$ cat config.mk
export PLATFORM = ihp-sg13g2
export DESIGN_NAME = dbus_router
export DESIGN_NICKNAME = d
export VERILOG_FILES = /design/src/rtl/dbus_router.sv
export SDC_FILE = /design/constraint.sdc
export NUM_CORES = 1
export LEC_CHECK = 0
export BUFFER_PORTS_ARGS = -buffer_cell sg13g2_buf_2
export CORE_MARGIN = 20
export CORE_UTILIZATION = 38
export DETAILED_ROUTE_END_ITERATION = 7
export GPL_TIMING_DRIVEN = 0
export HOLD_SLACK_MARGIN = 0.12
export PLACE_DENSITY = 0.79
export SLEW_MARGIN = 20
export SYNTH_ARGS = -nofsm -noshare
export SYNTH_HDL_FRONTEND = slang
export SYNTH_SLANG_ARGS = --single-unit
$ cat constraint.sdc
create_clock -name clk -period 1.1 [get_ports clk]
set_input_delay 0.22 -clock clk [delete_from_list [all_inputs] [get_ports clk]]
set_output_delay 0.22 -clock clk [all_outputs]
set_load 0.01 [all_outputs]
$ cat src/rtl/dbus_router.sv
// dbus_router: single-master to NCH-channel data bus router.
// Decodes m_addr[31:24] against per-channel bases. The request path is combinational.
// The response path (m_rdata/m_rvalid/bus_err/err_addr) is registered.
// Optional feature macro: DBUS_ROUTER_TIMEOUT_EN.
//   - Defined: a stalled access is forcibly terminated with an error after TIMEOUT_CYC cycles.
//   - Undefined: a stalled access waits until it is acked or until m_cs drops.
module dbus_router #(
    parameter int              NCH         = 4,
    parameter logic [NCH*8-1:0] BASE_LIST  = {8'h13, 8'h12, 8'h11, 8'h10},
    parameter int              TIMEOUT_CYC = 255,
    parameter logic [31:0]     ERR_DATA    = 32'hDEADBEEF
) (
    input  logic              clk,
    input  logic              cpurst_n,
    input  logic              m_cs,
    input  logic              m_we,
    input  logic [31:0]       m_addr,
    input  logic [31:0]       m_wdata,
    input  logic [3:0]        m_ben,
    output logic              m_stall,
    output logic [31:0]       m_rdata,
    output logic              m_rvalid,
    output logic              bus_err,
    output logic [31:0]       err_addr,
    output logic [NCH-1:0]    s_req,
    output logic              s_we,
    output logic [31:0]       s_addr,
    output logic [31:0]       s_wdata,
    output logic [3:0]        s_ben,
    input  logic [NCH*32-1:0] s_rdata,
    input  logic [NCH-1:0]    s_ack
);

    localparam int SELW = (NCH > 1) ? $clog2(NCH) : 1;

    typedef enum logic [0:0] {
        ST_IDLE = 1'b0,
        ST_WAIT = 1'b1
    } state_t;

    state_t           r_state;
    state_t           w_state_nxt;
    logic [NCH-1:0]   w_match;
    logic             w_hit;
    logic [SELW-1:0]  w_sel;
    logic             w_ack_sel;
    logic [31:0]      w_rdata_sel;
    logic             w_access;
    logic             w_unmapped;
    logic             w_done;
    logic             w_expire;
    logic             w_cnt_full;
    logic             w_stall;
    logic             r_rvalid;
    logic             r_err;
    logic [31:0]      r_rdata;
    logic [31:0]      r_err_addr;

    // Region decode: the lowest-indexed matching base wins when bases overlap.
    always_comb begin
        w_match = '0;
        w_sel   = '0;
        for (int k = 0; k < NCH; k++) begin
            w_match[k] = (m_addr[31:24] == BASE_LIST[8*k +: 8]);
        end
        for (int k = NCH - 1; k >= 0; k--) begin
            w_sel = w_match[k] ? SELW'(k) : w_sel;
        end
        w_hit = |w_match;
    end

    assign w_ack_sel   = s_ack[w_sel];
    assign w_rdata_sel = s_rdata[32*w_sel +: 32];
    assign w_access    = m_cs & w_hit;
    assign w_unmapped  = m_cs & ~w_hit;
    assign w_done      = w_access & w_ack_sel;

`ifdef DBUS_ROUTER_TIMEOUT_EN
    logic [15:0] r_wait_cnt;
    logic [15:0] w_wait_cnt_nxt;

    // Counts the cycles the current access has been stalled, including its first cycle.
    always_comb begin
        w_wait_cnt_nxt = 16'd0;
        if (w_stall) begin
            w_wait_cnt_nxt = r_wait_cnt + 16'd1;
        end else begin
            w_wait_cnt_nxt = 16'd0;
        end
    end

    // Wait counter register.
    always_ff @(posedge clk or negedge cpurst_n) begin
        if (!cpurst_n) begin
            r_wait_cnt <= 16'd0;
        end else begin
            r_wait_cnt <= w_wait_cnt_nxt;
        end
    end

    assign w_cnt_full = (r_state == ST_WAIT) && (r_wait_cnt == 16'(TIMEOUT_CYC - 1));
`else
    assign w_cnt_full = 1'b0;
`endif

    // An ack always beats the timeout; the terminating cycle releases the stall.
    assign w_expire = w_access & ~w_ack_sel & w_cnt_full;
    assign w_stall  = w_access & ~w_ack_sel & ~w_cnt_full;

    // Next-state logic: stay in WAIT only while the access is still being stalled.
    always_comb begin
        w_state_nxt = r_state;
        case (r_state)
            ST_IDLE: begin
                if (w_stall) begin
                    w_state_nxt = ST_WAIT;
                end else begin
                    w_state_nxt = ST_IDLE;
                end
            end
            ST_WAIT: begin
                if (w_stall) begin
                    w_state_nxt = ST_WAIT;
                end else begin
                    w_state_nxt = ST_IDLE;
                end
            end
            default: begin
                w_state_nxt = ST_IDLE;
            end
        endcase
    end

    // State register.
    always_ff @(posedge clk or negedge cpurst_n) begin
        if (!cpurst_n) begin
            r_state <= ST_IDLE;
        end else begin
            r_state <= w_state_nxt;
        end
    end

    // Master response: read data, read-valid pulse and error pulse with the faulting address.
    always_ff @(posedge clk or negedge cpurst_n) begin
        if (!cpurst_n) begin
            r_rvalid   <= 1'b0;
            r_err      <= 1'b0;
            r_rdata    <= 32'd0;
            r_err_addr <= 32'd0;
        end else begin
            r_rvalid <= 1'b0;
            r_err    <= 1'b0;
            if (w_done) begin
                if (!m_we) begin
                    r_rvalid <= 1'b1;
                    r_rdata  <= w_rdata_sel;
                end
            end else if (w_unmapped || w_expire) begin
                r_err      <= 1'b1;
                r_err_addr <= m_addr;
                if (!m_we) begin
                    r_rvalid <= 1'b1;
                    r_rdata  <= ERR_DATA;
                end
            end
        end
    end

    assign m_stall  = w_stall;
    assign m_rvalid = r_rvalid;
    assign m_rdata  = r_rdata;
    assign bus_err  = r_err;
    assign err_addr = r_err_addr;

    assign s_req   = w_access ? (NCH'(1) << w_sel) : '0;
    assign s_we    = m_we;
    assign s_addr  = {8'h00, m_addr[23:0]};
    assign s_wdata = m_wdata;
    assign s_ben   = m_ben;

endmodule

==> results of run 1 <==
[timing repair]
| item | CTS | global route |
|---|---|---|
| endpoints found under the hold margin | 48 | 3 |
| setup buffers | 9 | 9 |
| hold buffers | 60 | 4 |
| resized for setup | 49 | 11 |
| setup endpoints to repair | 54 | 50 |
| pin swaps | 9 | 7 |
[stage by stage]
stage          instances  area [sq um]
6_report             868         11900
2_1_floorplan        425          6970
3_3_place_gp         722          9660
5_1_grt              868         11900
3_5_place_dp         759          9930
4_1_cts              858         11700
[cell type report]
class | instances | area, sq um | share of cell area, %
tie cells | 8 | 58.1 | 0.488
clock inverters | 14 | 76.2 | 0.641
clock buffers | 17 | 392 | 3.30
flip-flops and latches | 66 | 3230 | 27.2
plain buffers | 96 | 858 | 7.22
inverters | 30 | 163 | 1.37
repair buffers | 414 | 4380 | 36.8
multi-input cells | 223 | 2730 | 23.0
[state kept, by name (all words and copies together) (netlist names)]
register and count:
bus_err 1, err_addr 32, m_rdata 32, m_rvalid 1
[critical path: stages]
cell,delay (ps)
buf_16,60
or4_1,250
nor2_2,90
nand2_2,80
buf_8,90
nor3_2,60
buf_2,110
[power by group]
group	total [mW]	switching, mW	internal (mW)
Combinational	1.13	0.478	0.650
Clock	1.88	0.749	1.13
Sequential	3.28	0.0437	3.23
Total	6.29	1.27	5.02
[worst paths after layout]
| check | from | to | cells past startpoint |
|---|---|---|---|
| max in group asynchronous | cpurst_n | m_rdata[12] | 4 |
| setup reg to reg | err_addr[19] | err_addr[19] | 1 |
| setup / recovery | m_addr[30] | s_req[2] | 7 |
| hold / removal | s_rdata[31] | m_rdata[31] | 3 |
| hold reg to reg | err_addr[28] | err_addr[28] | 2 |
| min in group asynchronous | cpurst_n | m_rdata[4] | 2 |
[cells by family (layout without fill, tap and decap cells)]
logic type             after synthesis  after routing
AO/OA/AOI/OAI                       82             82
buffers and inverters              128            571
flip-flops                          66             66
multiplexers                        40             40
other                                1              8
AND/OR/NAND/NOR                    101            101
[per-layer routing]
layer | global-route usage, % | vias up
Metal5 | 0 | -
Metal4 | 0.735 | 0
Metal3 | 19.9 | 196
Metal2 | 29.1 | 2218
Metal1 | - | 2324
[synth_stat cells (8+ instances only)]
master and instances:
a21o_1 9, a21oi_1 23, a221oi_1 24, a22oi_1 25, buf_1 79, buf_2 10
dfrbpq_1 66, inv_1 30, mux2_1 39, nand2_1 25, nand2b_1 24, nor2_1 21
nor4_1 8, nor4_2 9
==> metrics.txt, run 1 <==
status=complete, but fails checks; failing checks=max-fanout violations, negative setup slack; Final Hold Fails=0; Initial Util=40.1%; fmax=0.845 GHz; Mapped Area=6920 sq um; Worst-Skew Late Latency=330 ps; total CTS buffers=17; total power=6.29 mW; Max Cap Violations=0; Buffers on Ports=297; gpl congestion=0.667; Total Routing Usage GR=12.2%; die area=30,600 sq um; highest metal used=Metal4; post-layout util=68.8%; min cycle time layout=1180 ps; Metal4 wire length=1230 microns; Critical Setup Path Class=primary input to output pin; io pins=344; DPL Wire Length=22,200 microns; TritonCTS Sinks=66; Hold Crit Class=primary input to register; Root Driver=buf_4; wire per inst=33.3 microns; Crit path required time=880 ps; n_taps=0; Rel. slew slack=90.5%; Metal3 routed WL=13,400 microns; Hold WS=131 ps; post-synthesis simple-gate area fraction=14.2%; share of post-route cells with drive strength above 1=42.9%; Worst Slack Setup Final=-84.1 ps; initial antenna violation count=0; XOR/XNOR Fraction of Synth Area=0%; post-synthesis compound-gate area fraction=13.8%; cell taking the most area after synthesis=dfrbpq_1; ANT nets after route=0; number of global-route vias before repair=4,958; TNS Setup=-335 ps; CTS tree=built; worst slew pin tran=237 ps; post-placement setup slack=-747 ps; drt initial violations=306; Final Max Slew Viols=0; WL final=28,900 microns; GR Overflow Total=0; peak supply drop=6.29 mV; Yosys cell types=30; chip width=175 microns; RSZ-0062 raised after global routing=yes; total power per unit cell area=529 nW/um^2; synthesized area per cell=16.6 sq um; # H-tree levels=4; DRC violations left=0; Clock Skew=0 ps; Die Height=175 microns; Area Growth Syn to Fin=71.8%; register area share after synthesis=46.7%; global-route wire length before repair=40,500 microns; core footprint=17,300 sq um; crit-path max FO=3; mux contribution to synthesized area=10.8%; final setup violation count=5; # diodes=0; Core Rows=34; top_reg_cell synth=dfrbpq_1; CP Data Arrival Time=960 ps; DR vias/cell=5.46; #FFs+latches synth=66; nets=1,060; detailed-routing wirelength on Metal2=14,300 microns; final critical-path share of the clock period=108%; area share of the largest cell type after synthesis=46.7%; most common cell after layout, fill and taps aside=buf_2; via count=4,738; Critical Path Source Type=primary input; slack of the worst reg-to-reg path=640 ps; LEAKAGE=459 nW; largest net degree at the start of global routing=17; synth top area cells=dfrbpq_1, mux2_1, buf_1; Syn Inst Count=418; most frequent cells in the layout=buf_2, buf_1, dfrbpq_1; CP endpoint kind=output pin; Fill cells=775; clk slew on worst S/H paths=30 ps; synth warn=1; drt first pass iters=4; largest family of logic cells by synthesized area=buffers and inverters; pins over their fanout limit=1; maximum buffer depth of the clock tree=2
Note: power is estimated with default switching activity, not from simulation.
==> run 2, diff against run 1 <==
--- a/config.mk
+++ b/config.mk
@@ -5,13 +5,15 @@
 export SDC_FILE = /design/constraint.sdc
 export NUM_CORES = 1
 export LEC_CHECK = 0
-export BUFFER_PORTS_ARGS = -buffer_cell sg13g2_buf_2
+export CELL_PAD_IN_SITES_DETAIL_PLACEMENT = 1
+export CELL_PAD_IN_SITES_GLOBAL_PLACEMENT = 1
 export CORE_MARGIN = 20
-export CORE_UTILIZATION = 38
+export CORE_UTILIZATION = 40
 export DETAILED_ROUTE_END_ITERATION = 7
+export DONT_BUFFER_PORTS = 1
 export GPL_TIMING_DRIVEN = 0
 export HOLD_SLACK_MARGIN = 0.12
-export PLACE_DENSITY = 0.79
+export PLACE_DENSITY_LB_ADDON = 0.1
 export SLEW_MARGIN = 20
 export SYNTH_ARGS = -nofsm -noshare
 export SYNTH_HDL_FRONTEND = slang
==> run 2 against run 1 <==
Compared with the run above:
- the run ends with negative hold slack, max-fanout violations unresolved
- cell count fell by 33%
- sequential power is 2% higher
- register-to-register slack worse by 30 ps
- flip-flop and latch count unchanged
- maximum frequency up 9.6%
- sequential share of layout area is 7.3 points higher
- die area decreased by 3.9%
- total power is 5.7% lower
- setup slack improved by 100 ps
- largest cell class is now flip-flops and latches
- combinational power is 36% lower
==> metrics.txt, run 2 (synthesis results as in run 1) <==
status=complete, but fails checks; failing checks=negative hold slack, max-fanout violations; total power per unit cell area=633 nW/um^2; Critical Setup Path Class=primary input to output pin; Hold WS=-3.18 ps; core footprint=16,800 sq um; WL final=25,600 microns; nets=772; final instance count without filler cells=580; TritonCTS Sinks=66; Buffers on Ports=0; Metal4 wire length=941 microns; most common cell after layout, fill and taps aside=buf_1; n_taps=0; initial antenna violation count=0; Core Rows=34; DR vias/cell=6.38; clk slew on worst S/H paths=30 ps; slowest CP cell=nor3_2; worst path cell trace=buf_8 > buf_8 > buf_8 > buf_16 > buf_8 > buf_8 > inv_1 > nor3_2; final setup violation count=0; Crit path required time=880 ps; DPL Wire Length=19,000 microns; total CTS buffers=17; Root Driver=buf_4; Final Hold Fails=3; die area=29,400 sq um; Initial Util=41.1%; Final Max Slew Viols=0; wire per inst=44.1 microns; placed cells=451; Die Height=172 microns; peak supply drop=5.68 mV; io pins=344; min cycle time layout=1080 ps; most used cell, CP=buf_8; Total Routing Usage GR=11.1%; GR Overflow Total=0; Max Cap Violations=0; Critical Path Source Type=primary input; Reg area=3230 sq um; most frequent cells in the layout=buf_1, dlygate4sd3_1, dfrbpq_1; share of post-route cells with drive strength above 1=11.7%; fmax=0.926 GHz; drt initial violations=210; ANT nets after route=0; worst slew pin tran=231 ps; RSZ-0062 raised after global routing=yes; Rel. slew slack=90.8%; largest net degree at the start of global routing=67; pins over their fanout limit=1; number of global-route vias before repair=3,961; Clock Skew=0 ps; area of the multi-input gates=2720 sq um; crit-path max FO=8; Top delay family on crit path=buffers and inverters; drt first pass iters=4; post-layout util=55.6%; detailed-routing wirelength on Metal2=13,200 microns; chip width=172 microns; Largest stage delay, worst path=150 ps; LEAKAGE=496 nW; Fill cells=1,058; # diodes=0; final critical-path share of the clock period=98.2%; CP endpoint kind=output pin; Worst-Skew Late Latency=320 ps; gpl congestion=0.624; Area Growth Syn to Fin=35.3%; via count=3,699; Hold Crit Class=primary input to asynchronous set/reset pin; post-placement setup slack=-718 ps; global-route wire length before repair=34,700 microns; # H-tree levels=4; Metal3 routed WL=11,400 microns; CTS tree=built; total power=5.93 mW; DRC violations left=0; WP buf/inv=7; Worst Slack Setup Final=20.1 ps; CP Data Arrival Time=860 ps; maximum buffer depth of the clock tree=2
## run 2: cell types whose count changed in the layout (fill, tap and decap cells not counted)
cell	change
nor2_2	-2
or2_2	+1
nand2_1	+1
dlygate4sd3_1	+28
buf_4	-2
buf_2	-293
buf_1	-14
buf_16	-1
nor2_1	+2
buf_8	-6
nand2_2	-1
or2_1	-1
## run 2: per-layer routing
layer | share of wire (%) | GRT usage (%) | vias to the layer above
Metal1 | - | - | 1748
Metal2 | 52 | 28.1 | 1850
Metal3 | 45 | 17.1 | 101
Metal4 | 3.7 | 0.721 | 0
Metal5 | 0 | 0 | -
## run 2: stage by stage
stage          TNS, ps  instance area, sq um
2_1_floorplan        0                  6970
3_3_place_gp     -6940                  6970
3_5_place_dp    -28300                  7160
4_1_cts           -226                  9210
5_1_grt          -68.6                  9360
6_report             0                  9360
## run 2: power breakdown
| part | internal, mW | switching [mW] |
|---|---|---|
| combinational | 0.425 | 0.294 |
| clock | 1.13 | 0.747 |
| sequential | 3.24 | 0.0927 |
| total | 4.79 | 1.13 |
## run 2: path summary, 6_finish.rpt
check / from / end / slack, ps / cells after the start
max in group asynchronous: cpurst_n / m_rdata[13] / 1050 / 0
max reg2reg: m_rdata[25] / m_rdata[25] / 610 / 2
max: m_addr[24] / s_req[3] / 20 / 8
min: cpurst_n / m_rdata[14] / -3 / 0
min reg2reg: m_rdata[18] / m_rdata[18] / 340 / 2
min in group clk: s_rdata[101] / m_rdata[5] / 140 / 4
## run 2: layout make-up
class	count	share of cell area, %
inverters	30	1.74
tie cells	8	0.620
clock inverters	14	0.814
multi-input cells	223	29.1
clock buffers	17	4.19
flip-flops and latches	66	34.5
repair buffers	126	20.0
plain buffers	96	9.01
## run 2: timing repair
item,in CTS,in global routing
setup buffers,3,6
pin swaps,4,7
endpoints found under the setup margin,38,29
hold buffers,89,3
endpoints found under the hold margin,129,56
cloned,0,0
resized for setup,27,15
==> run 3, diff against run 2 <==
==> config.mk (replaced) <==
export PLATFORM = ihp-sg13g2
export DESIGN_NAME = dbus_router
export DESIGN_NICKNAME = d
export VERILOG_FILES = /design/src/rtl/dbus_router.sv
export SDC_FILE = /design/constraint.sdc
export NUM_CORES = 1
export LEC_CHECK = 0
export CORE_MARGIN = 20
export CORE_UTILIZATION = 45
export DETAILED_ROUTE_END_ITERATION = 7
export DONT_BUFFER_PORTS = 1
export GPL_TIMING_DRIVEN = 0
export HOLD_SLACK_MARGIN = 0.12
export SLEW_MARGIN = 20
export SYNTH_ARGS = -nofsm -noshare
export SYNTH_HDL_FRONTEND = slang
export SYNTH_SLANG_ARGS = --single-unit
==> run 3 against run 2 <==
Compared with the run above:
- the run still ends with negative hold slack, max-fanout violations unresolved
- clock skew unchanged
- combinational power about the same
- global-route usage rose by 0.58 points
- routed wire length fell by 5.6%
- critical endpoint is now s_req[2]
- largest cell class unchanged
- highest routed layer is now Metal5
==> metrics.txt, run 3 (synthesis results as in run 1) <==
status=complete, but fails checks; failing checks=negative hold slack, max-fanout violations; Final Max Slew Viols=0; ANT nets after route=0; Hold Crit Class=primary input to asynchronous set/reset pin; number of global-route vias before repair=3,791; Die Height=164 microns; min cycle time layout=1070 ps; TritonCTS Sinks=66; Critical Setup Path Class=primary input to output pin; Core Rows=32; final critical-path share of the clock period=96.9%; # H-tree levels=4; Largest stage delay, worst path=240 ps; Total Routing Usage GR=11.7%; Metal3 usage=18.8%; gpl congestion=0.662; Area Growth Syn to Fin=36.4%; die area=26,900 sq um; Buffers on Ports=0; final instance area=9440 sq um; crit-path max FO=3; WL final=24,100 microns; Worst-Skew Late Latency=330 ps; peak supply drop=9.62 mV; total power per unit cell area=628 nW/um^2; Hold WS=-10.6 ps; # diodes=0; LEAKAGE=428 nW; reg2reg start=m_rdata[7]; CTS tree=built; io pins=344; nets=773; chip width=164 microns; R2R cell count=2; share of post-route cells with drive strength above 1=12.0%; initial antenna violation count=0; Setup crit start=m_addr[26]; Rel. slew slack=90.9%; maximum buffer depth of the clock tree=2; fmax=0.939 GHz; placed cells=450; Clock Skew=0 ps; GRT Max-Usage Layer=Metal2; DPL Wire Length=18,000 microns; Max Cap Violations=0; Worst path depth=5; final setup violation count=0; core footprint=14,900 sq um; Fill cells=724; clk slew on worst S/H paths=30 ps; Root Driver=buf_4; Critical Path Source Type=primary input; largest net degree at the start of global routing=67; slowest CP cell=or4_1; DR vias/cell=6.31; pins over their fanout limit=1; worst slew pin tran=228 ps; crit path capture=s_req[2]; final instance count without filler cells=581; n_taps=0; RSZ-0062 raised after global routing=yes; Initial Util=46.4%; CP Data Arrival Time=850 ps; worst path cell trace=or4_1 > nor2_2 > nand2_2 > buf_8 > nor3_2; WP buf/inv=1; GR Overflow Total=0; CP endpoint kind=output pin; most common cell after layout, fill and taps aside=buf_1; DP Area=7150 sq um; GR Util Metal4=0.171%; DRC violations left=0; total CTS buffers=17; Top delay family on crit path=simple AND/OR/NAND/NOR gates; global-route wire length before repair=33,200 microns; slack of the worst reg-to-reg path=620 ps; TNS Setup=0 ps; Final Hold Fails=9; drt initial violations=283; Crit path required time=880 ps; wire per inst=41.5 microns; drt first pass iters=4; GR Layer Usage Metal2=29.1%; most frequent cells in the layout=buf_1, dlygate4sd3_1, dfrbpq_1; Critical R2R Capture=m_rdata[7]; via count=3,667
[run 3: how the worst min path moves through the flow]
stage / cells after the start / to / slack (ps) / start
after CTS: 0 / m_rdata[3] / 3 / cpurst_n
after global placement: 1 / err_addr[28] / 300 / m_cs
after global routing: 0 / m_rdata[5] / -20 / cpurst_n
after floorplan: 2 / err_addr[28] / 290 / err_addr[28]
after detailed placement: 1 / err_addr[28] / 310 / m_cs
final: 0 / m_rdata[3] / -10 / cpurst_n
[run 3: per-stage QoR]
step                hold WS [ps]  total power, mW  utilization (%)  worst slack [ps]
floorplan                    288             3.68                -              15.4
global route               -21.2             6.12             63.3             -2.52
CTS                         2.61             5.91             62.4             -28.0
finish                     -10.6             5.92             63.3              34.6
detailed placement           307             3.81             47.9              -713
global placement             304             3.78             46.7              -169
[run 3: per-layer routing]
layer   vias to the layer above  wire (microns)
Metal4                        2             864
Metal2                     1756           11900
Metal1                     1753               -
Metal5                        -               4
Metal3                      156           11300
[run 3: area by class of cell]
cell class	count	area, sq um	share of cell area [%]
Sequential cell	66	3230	34.3
Multi-Input combinational cell	223	2720	28.8
Timing Repair Buffer	127	1930	20.5
Buffer	96	860	9.11
Clock buffer	17	392	4.15
Inverter	30	163	1.73
Clock inverter	14	76.2	0.807
Tie cell	8	58.1	0.615
[run 3: worst reg2reg max path, delay by kind of cell (launching register included)]
family                 cells  stage delay [ps]
buffers and inverters      1               50
DFF                        1              220
AOI/OAI and AO/OA          1               80
[run 3: timing repair]
| action | 4_1_cts | 5_1_grt |
|---|---|---|
| pin swaps | 5 | 7 |
| hold buffers | 92 | 2 |
| endpoints found under the setup margin | 38 | 30 |
| resized for setup | 29 | 15 |
| endpoints found under the hold margin | 129 | 68 |
| setup buffers | 6 | 2 |
[run 3: report_power, final]
group	total [mW]	switching (mW)	internal [mW]
clock network	1.88	0.743	1.13
registers	3.33	0.0916	3.24
logic	0.720	0.289	0.431
total	5.92	1.12	4.80
